[src/rtl/mul_iter_pkg.sv]
// Shared core definitions for the RV32M iterative multiplier:
// operand width, M-extension funct3 codes and the iterative-unit state enum.
package mul_iter_pkg;

   localparam int unsigned XLEN  = 32;
   localparam int unsigned PW    = 2 * XLEN;
   localparam int unsigned CNT_W = $clog2(XLEN);

   localparam logic [2:0] F_MUL    = 3'b000;
   localparam logic [2:0] F_MULH   = 3'b001;
   localparam logic [2:0] F_MULHSU = 3'b010;
   localparam logic [2:0] F_MULHU  = 3'b011;
   localparam logic [2:0] F_DIV    = 3'b100;
   localparam logic [2:0] F_DIVU   = 3'b101;
   localparam logic [2:0] F_REM    = 3'b110;
   localparam logic [2:0] F_REMU   = 3'b111;

   typedef enum logic [1:0] {
      IDLE = 2'd0,
      CALC = 2'd1,
      FIX  = 2'd2,
      DONE = 2'd3
   } iter_state_e;

   // Magnitude of an operand; 0x80000000 maps to 2^31 as an unsigned value.
   function automatic logic [XLEN-1:0] op_mag(input logic [XLEN-1:0] v, input logic is_signed);
      return (is_signed && v[XLEN-1]) ? XLEN'(~v + 1'b1) : v;
   endfunction

endpackage

[src/rtl/mul_iter_if.sv]
// Request/result handshake bundle between EX and the iterative multiplier.
interface mul_iter_if;
   import mul_iter_pkg::*;

   logic            flush;
   logic            in_valid;
   logic            in_ready;
   logic [2:0]      funct3;
   logic [XLEN-1:0] rs1_value;
   logic [XLEN-1:0] rs2_value;
   logic            out_valid;
   logic            out_ready;
   logic [XLEN-1:0] mul_out;

   modport master (
      output flush, in_valid, funct3, rs1_value, rs2_value, out_ready,
      input  in_ready, out_valid, mul_out
   );

   modport slave (
      input  flush, in_valid, funct3, rs1_value, rs2_value, out_ready,
      output in_ready, out_valid, mul_out
   );

endinterface

[src/rtl/mul_iter.sv]
// Radix-2 shift-add RV32M multiplier (MUL/MULH/MULHSU/MULHU), fixed 33-edge
// latency from accept to result, valid/ready on both sides, flush abort.
module mul_iter
   import mul_iter_pkg::*;
(
   input  logic       clk,
   input  logic       rst_n,
   mul_iter_if.slave  bus
);

   iter_state_e      r_state;
   iter_state_e      w_state_nxt;
   logic             w_out_valid_nxt;
   logic             w_accept;

   logic [CNT_W-1:0] r_cnt;
   logic [PW-1:0]    r_acc;
   logic [PW-1:0]    r_mcand;
   logic [XLEN-1:0]  r_mplier;
   logic [XLEN-1:0]  r_mul_out;
   logic             r_neg;
   logic             r_hi;
   logic             r_out_valid;

   logic [2:0]       w_f3;
   logic             w_s1;
   logic             w_s2;
   logic             w_last_iter;
   logic [PW-1:0]    w_prod;

   // Illegal 1xx codes fold onto MUL before signedness is decided.
   assign w_f3        = bus.funct3[2] ? F_MUL : bus.funct3;
   assign w_s1        = (w_f3 == F_MULH) || (w_f3 == F_MULHSU);
   assign w_s2        = (w_f3 == F_MULH);
   assign w_last_iter = (r_cnt == CNT_W'(XLEN - 1));
   assign w_prod      = r_neg ? (~r_acc + PW'(1)) : r_acc;

   always_ff @(posedge clk or negedge rst_n) begin
      if (!rst_n) begin
         r_state     <= IDLE;
         r_out_valid <= 1'b0;
      end else begin
         r_state     <= w_state_nxt;
         r_out_valid <= w_out_valid_nxt;
      end
   end

   // Next-state logic; flush overrides everything outside IDLE and blocks accept in IDLE.
   always_comb begin
      w_state_nxt     = r_state;
      w_accept        = 1'b0;
      w_out_valid_nxt = 1'b0;
      case (r_state)
         IDLE: begin
            if (bus.in_valid && !bus.flush) begin
               w_accept    = 1'b1;
               w_state_nxt = CALC;
            end
         end
         CALC: begin
            if (bus.flush)        w_state_nxt = IDLE;
            else if (w_last_iter) w_state_nxt = FIX;
         end
         FIX: begin
            w_state_nxt = bus.flush ? IDLE : DONE;
         end
         DONE: begin
            if (bus.flush || bus.out_ready) w_state_nxt = IDLE;
         end
         default: w_state_nxt = IDLE;
      endcase
      w_out_valid_nxt = (w_state_nxt == DONE);
   end

   always_ff @(posedge clk or negedge rst_n) begin
      if (!rst_n) begin
         r_cnt     <= '0;
         r_acc     <= '0;
         r_mcand   <= '0;
         r_mplier  <= '0;
         r_neg     <= 1'b0;
         r_hi      <= 1'b0;
         r_mul_out <= '0;
      end else begin
         if (w_accept) begin
            r_cnt    <= '0;
            r_acc    <= '0;
            r_mcand  <= {XLEN'(0), op_mag(bus.rs1_value, w_s1)};
            r_mplier <= op_mag(bus.rs2_value, w_s2);
            r_neg    <= (w_s1 & bus.rs1_value[XLEN-1]) ^ (w_s2 & bus.rs2_value[XLEN-1]);
            r_hi     <= (w_f3 != F_MUL);
         end else if (r_state == CALC && !bus.flush) begin
            // One multiplier bit per edge, LSB first.
            if (r_mplier[0]) r_acc <= r_acc + r_mcand;
            r_mcand  <= r_mcand << 1;
            r_mplier <= r_mplier >> 1;
            r_cnt    <= r_cnt + CNT_W'(1);
         end
         if (r_state == FIX && !bus.flush) begin
            r_mul_out <= r_hi ? w_prod[PW-1:XLEN] : w_prod[XLEN-1:0];
         end
      end
   end

   assign bus.in_ready  = (r_state == IDLE);
   assign bus.out_valid = r_out_valid;
   assign bus.mul_out   = r_mul_out;

endmodule
[src/flat_wrapper.sv]
// flat-port wrapper written by rule: the top's interface ports become plain ports
module mul_iter_flat import mul_iter_pkg::*;
  (clk, rst_n, bus_flush, bus_in_valid, bus_funct3, bus_rs1_value, bus_rs2_value, bus_out_ready, bus_in_ready, bus_out_valid, bus_mul_out);
  mul_iter_if bus_i ();
  input  logic clk;
  input  logic rst_n;
  input wire logic [$bits(bus_i.flush)-1:0] bus_flush;
  input wire logic [$bits(bus_i.in_valid)-1:0] bus_in_valid;
  input wire logic [$bits(bus_i.funct3)-1:0] bus_funct3;
  input wire logic [$bits(bus_i.rs1_value)-1:0] bus_rs1_value;
  input wire logic [$bits(bus_i.rs2_value)-1:0] bus_rs2_value;
  input wire logic [$bits(bus_i.out_ready)-1:0] bus_out_ready;
  output wire logic [$bits(bus_i.in_ready)-1:0] bus_in_ready;
  output wire logic [$bits(bus_i.out_valid)-1:0] bus_out_valid;
  output wire logic [$bits(bus_i.mul_out)-1:0] bus_mul_out;
  assign bus_i.flush = bus_flush;
  assign bus_i.in_valid = bus_in_valid;
  assign bus_i.funct3 = bus_funct3;
  assign bus_i.rs1_value = bus_rs1_value;
  assign bus_i.rs2_value = bus_rs2_value;
  assign bus_i.out_ready = bus_out_ready;
  assign bus_in_ready = bus_i.in_ready;
  assign bus_out_valid = bus_i.out_valid;
  assign bus_mul_out = bus_i.mul_out;
  mul_iter u_core (.clk(clk), .rst_n(rst_n), .bus(bus_i));
endmodule
[config.mk]
export PLATFORM = ihp-sg13g2
export DESIGN_NAME = mul_iter_flat
export DESIGN_NICKNAME = d
export VERILOG_FILES = /design/src/rtl/mul_iter_pkg.sv /design/src/rtl/mul_iter_if.sv /design/src/rtl/mul_iter.sv /design/src/flat_wrapper.sv
export SDC_FILE = /design/constraint.sdc
export NUM_CORES = 1
export LEC_CHECK = 0
export BUFFER_PORTS_ARGS = -buffer_cell sg13g2_buf_4
export CAP_MARGIN = 5
export CORE_MARGIN = 24
export CORE_UTILIZATION = 23
export DETAILED_ROUTE_END_ITERATION = 6
export GPL_TIMING_DRIVEN = 1
export SLEW_MARGIN = 20
export SYNTH_ARGS = -nofsm -noshare
export SYNTH_HDL_FRONTEND = slang
export SYNTH_SLANG_ARGS = --single-unit
[constraint.sdc]
create_clock -name clk -period 6.7 [get_ports clk]
set_clock_uncertainty 0.2 [all_clocks]
set_input_delay 0.335 -clock clk [delete_from_list [all_inputs] [get_ports clk]]
set_output_delay 0.335 -clock clk [all_outputs]
set_load 0.005 [all_outputs]
Word-level counts from Yosys, hierarchy flattened:

Cells that the tools add are included.

* equal/unequal tests: 7
* reductions and logical operators: 13
* mux-type cells: 22
* $add $sub $neg: 5
* bitwise gates (word level): 6

Operator list (number)
* two-way mux 64 bit: 6
* two-way mux 32 bit: 5
* adder 32 x 1 -> 32 bit (second input constant): 2
* adder 64 x 1 -> 64 bit (second input constant): 1
* adder 64 bit: 1
* NOT 32 bit: 2
* NOT 64 bit: 1
* two-way mux 2 bit: 6
* two-way mux 5 bit: 2
* case mux 2 bit (4 select lines): 1
* == test 2 bit (second input constant): 3
* adder 5 x 1 -> 5 bit (second input constant): 1
* == test 5 bit (second input constant): 1
* logical AND 1 bit: 5
* nonzero test 2 bit: 2
* == test 3 x 1 -> 1 bit (second input constant): 1
* == test 3 x 2 -> 1 bit (second input constant): 1
* nonzero test 3 bit: 1
* bitwise AND 1 bit: 2
* == test 2 x 1 -> 1 bit (second input constant): 1
* logical NOT 2 bit: 1
* logical OR 1 bit: 2
* two-way mux 1 bit: 2
* AND reduction 2 bit: 1
* other kinds (2): 2

* input port bits: 72
* register bits after elaboration: 202

Logic depth before layout (Yosys ltp):

Gate-level depths: netlist of the first run.

* depth after elaboration: 6
* gate-level depth with buffers: 19
* gate-level depth less buffers: 13

Worst setup path after synthesis of the first run:

Ideal clock, no wire load.

* path kind: reg2reg
* start point: register u_core.r_acc[2]
* end point: register u_core.r_mul_out[31] (netlist: u_core.bus.mul_out[31])
* setup slack: 4.098 ns
* library setup time: 0.120 ns
* period minus slack after synthesis: 2.602 ns
* path buffers: 5
* cell stages (with the launch flop): 19
* data arrival time: 2.282 ns
* cells stage by stage: dfrbpq_1 > buf_16 > or3_1 > buf_4 > nor4_2 > and4_1 > buf_2 > nand4_1 > nor4_2 > nand4_1 > buf_4 > or4_1 > buf_4 > nor4_2 > nand2_2 > mux2_1 > mux2_1 > nand2_2 > nand2_2

* cells in the longest elaborated chain, start to end: 4

Ends and longest elaborated chain
* start: declaration: line mul_iter.sv:17 `logic [PW-1:0] r_acc;`
* start signal: assignment: line mul_iter.sv:94 `if (r_mplier[0]) r_acc <= r_acc + r_mcand;`
* NOT 64 bit: line mul_iter.sv:36 `assign w_prod = r_neg ? (~r_acc + PW'(1)) : r_acc;`
* adder 64 x 1 -> 64 bit: line mul_iter.sv:36
* two-way mux 64 bit: line mul_iter.sv:36
* two-way mux 32 bit: line mul_iter.sv:100 `r_mul_out <= r_hi ? w_prod[PW-1:XLEN] : w_prod[XLEN-1:0];`
* end signal: assignment: line mul_iter.sv:100
* end: declaration: line mul_iter.sv:20 `logic [XLEN-1:0] r_mul_out;`

No other way between the ends.
A chain may end at the register's enable or synchronous reset.

Final worst setup path of the first run:

Same ends and word-level chain as after synthesis.

==> results.toml, run 1 <==
[synth]
ys_top_cells_by_area = "dfrbpq_1, o21ai_1, nand2_1"
synth_compound_area_share_pct = 18.2
synthMuxAreaShare_pct = 3.65
synth_area_um2 = 29400
synth_xor_area_share_pct = 10.5
synth.yosys.seq_area_share_pct = 33.7
synth-simple-area-share_pct = 24.6
avgSynthCellArea_um2 = 13.3
ys_types = 35
syn_nets = 2288
synth_cells = 2216
synth_comb_area_leader = "simple AND/OR/NAND/NOR gates"
yosysTopAreaCell = "dfrbpq_1"
ys_seq_elements = 202
yosysWarnings = 1
synth_top_area_share_pct = 33.7

[layout]
finalNonFillerCells = 2286
layout_commonest_cell = "nand2_1"
final_cell_mix = "nand2_1, o21ai_1, dfrbpq_1"
multi_input_area_um2 = 16700
fill_cells = 8729
num-nets-final = 2357
syn2layout_area_growth_pct = 7.80
num_antenna_cells = 0
drive_gt1_share_pct = 7.00
regArea_um2 = 9900

[floorplanning]
num_rows = 93
start_util_pct = 23.4
tapCellCount = 0
io_pins = 106
die_y_um = 405
dieArea_um2 = 164000
coreArea_um2 = 126000
die_w_um = 405

[worst_setup_path]
crit_type = "register to register"
r2r-start = "u_core.r_acc[2]"
critPathRequiredTime_ns = 6.64
worstPathArrival_ns = 3.11
startpoint = "u_core.r_acc[2]"
reg2regPathDepth = 13
r2r_slack_ns = 3.53
reg2reg_to = "u_core.bus.mul_out[31]"
critPathLaunchType = "register"
cp-endpoint = "u_core.bus.mul_out[31]"
critPathMaxFanout = 8
end_kind = "register"

[cts]
cts_buffers = 31
postCtsSetupBuffers = 0
cts_tree = "done"
cts.htree.levels = 2
cts_buffer_depth = 3
hold_buffers = 0
insertion_delay_ns = 0.26
cts.clk_slew.worst_paths_ns = 0.03
ctsResizeCount = 0
clockRootBuffer = "buf_16"
cts_sinks = 202

[timing]
period_share_pct = 47.4
slew_headroom_pct = 73.1
setup_violations = 0
worstMarginPinSlew_ns = 0.673
drv_fanout = 0
fmax_ghz = 0.315
grt_setup_unrepaired = "false"
fin_setup_tns_ns = 0
fin_crit_ns = 3.17
slew_viol_final = 0
hold_violations = 0

[placement]
dp.cells = 2252
finalWeightedCongestion = 0.510
port_buffers = 105
place_hpwl_um = 56300

[route]
drc = 0
drtIter0Drc = 772
ant_nets = 0
routedWlPerCell_um = 29.9
vias = 14800
vias_per_cell = 6.46
drtPass1Iterations = 5
wirelength_um = 68400

[power_and_ir_drop]
power.leakage_nw = 6000
vdd_ir_drop_max_uv = 9940
power_density_nw_per_um2 = 127

[global_routing]
globalRouteOverflowTotal = 0
antenna_found_initial = 0
track_usage_pct = 5.29
grt_start_max_net_pins = 9
grt_pass1_vias = 14800
grt_pass1_wl_um = 104000

[min_path]
hold_path.class = "input pin to register"
min_from = "bus_rs1_value[31]"

[outcome]
status = "finished, final reports clean"

[job]
cap_violations = 0
==> where the power goes <==
part	internal [W]	total (W)	switching (W)
Sequential	0.00185	0.00197	0.000123
Combinational	0.000375	0.000927	0.000551
Clock	0.000738	0.00113	0.000382
Total	0.00296	0.00402	0.00106
==> worst max-delay path, cell delays in order (launching register included) <==
cell and delay (ns):
dfrbpq_1 0.24, or3_1 0.24, nor4_2 0.17, and4_1 0.22, nand4_1 0.20, nor4_2 0.32, nand4_1 0.50, or4_1 0.35
nor4_2 0.18, nand2_2 0.09, mux2_1 0.14, mux2_1 0.10, nand2_2 0.06, nand2_2 0.04
==> how the worst min path moves through the flow <==
stage / to / slack, ns / cells past startpoint
global route: u_core.r_mcand[31] / 0.04 / 3
CTS: u_core.r_mcand[31] / 0.03 / 3
global placement: u_core.r_mplier[31] / 0.08 / 2
floorplan: u_core.r_mplier[31] / 0.06 / 2
detailed placement: u_core.r_mplier[31] / 0.08 / 2
finish: u_core.r_mcand[31] / 0.06 / 3
==> final cells by class <==
class	count	area share (%)
Multi-Input combinational cell	1650	52.8
Sequential cell	202	31.3
Timing Repair Buffer	305	9.40
Clock buffer	34	4.87
Inverter	95	1.63
==> through the flow <==
step	util, %	setup slack [ns]	power [W]	area [µm²]	hold WS (ns)
3_5_place_dp	24.0	3.57	0.00290	30100	0.0796
3_3_place_gp	24.0	3.60	0.00289	30100	0.0781
4_1_cts	25.2	3.56	0.00403	31700	0.0343
6_report	25.2	3.53	0.00402	31700	0.0630
2_1_floorplan	-	4.10	0.00269	29400	0.0598
5_1_grt	25.2	3.31	0.00420	31700	0.0409
==> kinds of logic (layout without fill, tap and decap cells) <==
logic type | after synthesis | after routing
and+or+nand+nor | 835 | 835
xor gates and xnor gates | 212 | 212
DFF | 202 | 202
buffers and inverters | 364 | 434
AOI/OAI and AO/OA | 544 | 544
muxes | 59 | 59
==> routing by layer <==
| layer | global-route usage [%] | share of wire, % | vias to the layer above | wire length (µm) |
|---|---|---|---|---|
| Metal1 | - | - | 7710 | - |
| Metal2 | 12.3 | 50 | 6730 | 34200 |
| Metal3 | 9.06 | 47 | 329 | 32000 |
| Metal4 | 0.0381 | 2.9 | 6 | 1990 |
| Metal5 | 0.0474 | 0.30 | - | 207 |
==> sequential cells by signal, indices dropped and copies added, names as in the netlist <==
register,cells
u_core.r_acc,64
u_core.r_mcand,64
u_core.bus.mul_out,32
u_core.r_mplier,32
u_core.r_cnt,5
u_core.r_state,2
u_core.bus.out_valid,1
u_core.r_hi,1
u_core.r_neg,1
==> synth_stat cells (all sizes together) <==
cell type / instances
dfrbpq: 202
nand2b: 28
a221oi: 23
nand3b: 10
a21o: 50
a22oi: 54
nor3: 63
nand3: 47
mux2: 59
nor2b: 13
nand2: 330
buf: 269
a21oi: 131
and3: 17
xnor2: 116
inv: 95
o21ai: 286
nor2: 147
and2: 47
or3: 24
nand4: 33
xor2: 96
or2: 36
nor4: 26
or4: 7
and4: 7
(Power assumes the default switching activity.)
==> inputs of run 2 (changes only) <==
--- a/config.mk
+++ b/config.mk
@@ -5,6 +5,7 @@
 export SDC_FILE = /design/constraint.sdc
 export NUM_CORES = 1
 export LEC_CHECK = 0
+export ABC_AREA = 1
 export BUFFER_PORTS_ARGS = -buffer_cell sg13g2_buf_4
 export CAP_MARGIN = 5
 export CORE_MARGIN = 24
==> constraint.sdc (replaced) <==
create_clock -name clk -period 3 [get_ports clk]
set_clock_uncertainty 0.2 [all_clocks]
set_input_delay 0.15 -clock clk [delete_from_list [all_inputs] [get_ports clk]]
set_output_delay 0.15 -clock clk [all_outputs]
set_load 0.005 [all_outputs]
==> results.toml, run 2 <==
[power_and_ir_drop]
vdd_ir_drop_max_uv = 7850
power_density_nw_per_um2 = 294
power_w = 0.00984
power.leakage_nw = 5090

[synth]
netlist_top_cells_count = "nand2_1, o21ai_1, inv_1, nor2_1, dfrbpq_1"
yosysWarnings = 1
synth_most_common_cell = "nand2_1"
synthMuxAreaShare_pct = 0
ys_seq_elements = 202
ys.flop_type = "dfrbpq_1"
syn_nets = 2247
yosysTopAreaCell = "dfrbpq_1"
synth_comb_area_leader = "simple AND/OR/NAND/NOR gates"
synth_top_area_share_pct = 37.8
ys_types = 33
synth_cells = 2175
synth_area_um2 = 26200
synth.yosys.seq_area_share_pct = 37.8
synth_xor_area_share_pct = 3.77
synth_compound_area_share_pct = 19.9
synth-simple-area-share_pct = 28.1
avgSynthCellArea_um2 = 12.1
ys_top_cells_by_area = "dfrbpq_1, o21ai_1, nand2_1"

[job]
cap_violations = 0

[route]
drc = 0
routedWlPerCell_um = 23.8
drtPass1Iterations = 5
drtIter0Drc = 851
ant_nets = 0
vias_per_cell = 5.76
wirelength_um = 65000
vias = 15800

[cts]
insertion_delay_ns = 0.26
cts_buffers = 31
cts_sinks = 202
cts.htree.levels = 2
cts_tree = "done"
cts_buffer_depth = 3
cts.clk_slew.worst_paths_ns = 0.03
clockRootBuffer = "buf_16"

[worst_setup_path]
end_kind = "register"
critPathMaxFanout = 4
crit_type = "register to register"
slowest_delay_ns = 0.19
critPathRequiredTime_ns = 2.92
critPathLaunchType = "register"
slowest_stage = "nor2b_2"
worstPathArrival_ns = 3.69

[timing]
hold_violations = 0
slew_headroom_pct = 82.5
fin_crit_ns = 3.77
slew_viol_final = 0
setup_violations = 45
period_share_pct = 126
fmax_ghz = 0.265
drv_fanout = 0
fin_worst_hold_slack_ns = 0.0217
grt_setup_unrepaired = "true"
worstMarginPinSlew_ns = 0.440
setup_ws_ns = -0.768

[layout]
layout_commonest_cell = "buf_1"
num-nets-final = 2807
syn2layout_area_growth_pct = 27.6
drive_gt1_share_pct = 12.1
top_regs = "u_core.r_acc x64, u_core.r_mcand x64"
final_cell_mix = "buf_1, o21ai_1, inv_1"
final_area_um2 = 33400
fill_cells = 7617
num_antenna_cells = 0

[floorplanning]
die_y_um = 386
dieArea_um2 = 149000
start_util_pct = 23.4
io_pins = 106
die_w_um = 386
coreArea_um2 = 112000
tapCellCount = 0
num_rows = 88

[global_routing]
track_usage_pct = 5.44
grt_pass1_wl_um = 97600
globalRouteOverflowTotal = 0
grt_pass1_vias = 15200
antenna_found_initial = 0
grt_start_max_net_pins = 9

[placement]
pre_cts_ws_ns = -0.472
place_hpwl_um = 49100
port_buffers = 105
dpl-instance-area_um2 = 29000
finalWeightedCongestion = 0.510

[outcome]
violations = "setup timing"
status = "finished, violations left"

[min_path]
hold_path.class = "input pin to register"
[run 2: cell types whose count changed after synthesis, moves of 58 or more]
cell and change:
buf_1 -72, inv_1 +200, mux2_1 -59, nand3_1 +58, nor2_1 +84, xnor2_1 -62
xor2_1 -82
[run 2: metal layers]
layer	GRT usage [%]	routed length [µm]	vias up
Metal2	12.1	31400	7049
Metal1	-	-	8313
Metal3	9.74	31100	392
Metal4	0.116	2530	0
Metal5	0	0	-
[run 2: where the power goes]
part | internal, W | switching [W]
sequential | 0.00424 | 0.000271
clock | 0.00165 | 0.000844
combinational | 0.00123 | 0.00161
[run 2: cell families after synthesis]
| logic type | count (synthesis) |
|---|---|
| DFF | 202 |
| buffers and inverters | 444 |
| AOI/OAI and AO/OA | 559 |
| and+or+nand+nor | 902 |
| xor gates and xnor gates | 68 |
[run 2: worst max-delay path: cells and delay by family, from the launching register on]
kind	cells	cell delay, ns
flip-flops	1	0.18
buffers and inverters	5	0.32
AO/OA/AOI/OAI	4	0.34
AND/OR/NAND/NOR	27	2.59
[run 2: metrics by stage]
step / TNS (ns) / util (%) / std cells
floorplan: -6.08 / - / 2175
global placement: -6.80 / 25.8 / 2452
detailed placement: -10.61 / 25.8 / 2453
CTS: -8.83 / 28.9 / 2653
global route: -29.09 / 29.8 / 2736
finish: -13.38 / 29.8 / 2736
[run 2: path summary, 6_finish.rpt]
kind                                     start                endpoint  slack [ns]  cells after the start
min                              bus_funct3[0]             u_core.r_hi        0.02                      5
max                            u_core.r_acc[1]  u_core.bus.mul_out[27]       -0.77                     36
max in group asynchronous                rst_n         u_core.r_acc[5]        1.84                      4
max reg2reg                    u_core.r_acc[1]  u_core.bus.mul_out[27]       -0.77                     36
min in group asynchronous                rst_n        u_core.r_acc[37]        0.10                      2
min reg2reg                u_core.r_mplier[31]     u_core.r_mplier[31]        0.10                      2
[run 2: area by class of cell]
class / instances / area (µm²) / area share [%]
Multi-Input combinational cell: 1529 / 14000 / 42.0
Sequential cell: 202 / 9900 / 29.6
Timing Repair Buffer: 673 / 6330 / 18.9
Inverter: 298 / 1650 / 4.92
Clock buffer: 34 / 1540 / 4.61
[run 2: repair_timing]
action / 4_1_cts / 5_1_grt
cloned: 0 / 0
setup buffers: 106 / 133
endpoints found under the hold margin: 60 / 1
resized for setup: 46 / 100
hold buffers: 60 / 1
setup endpoints to repair: 44 / 69
pin swaps: 5 / 66
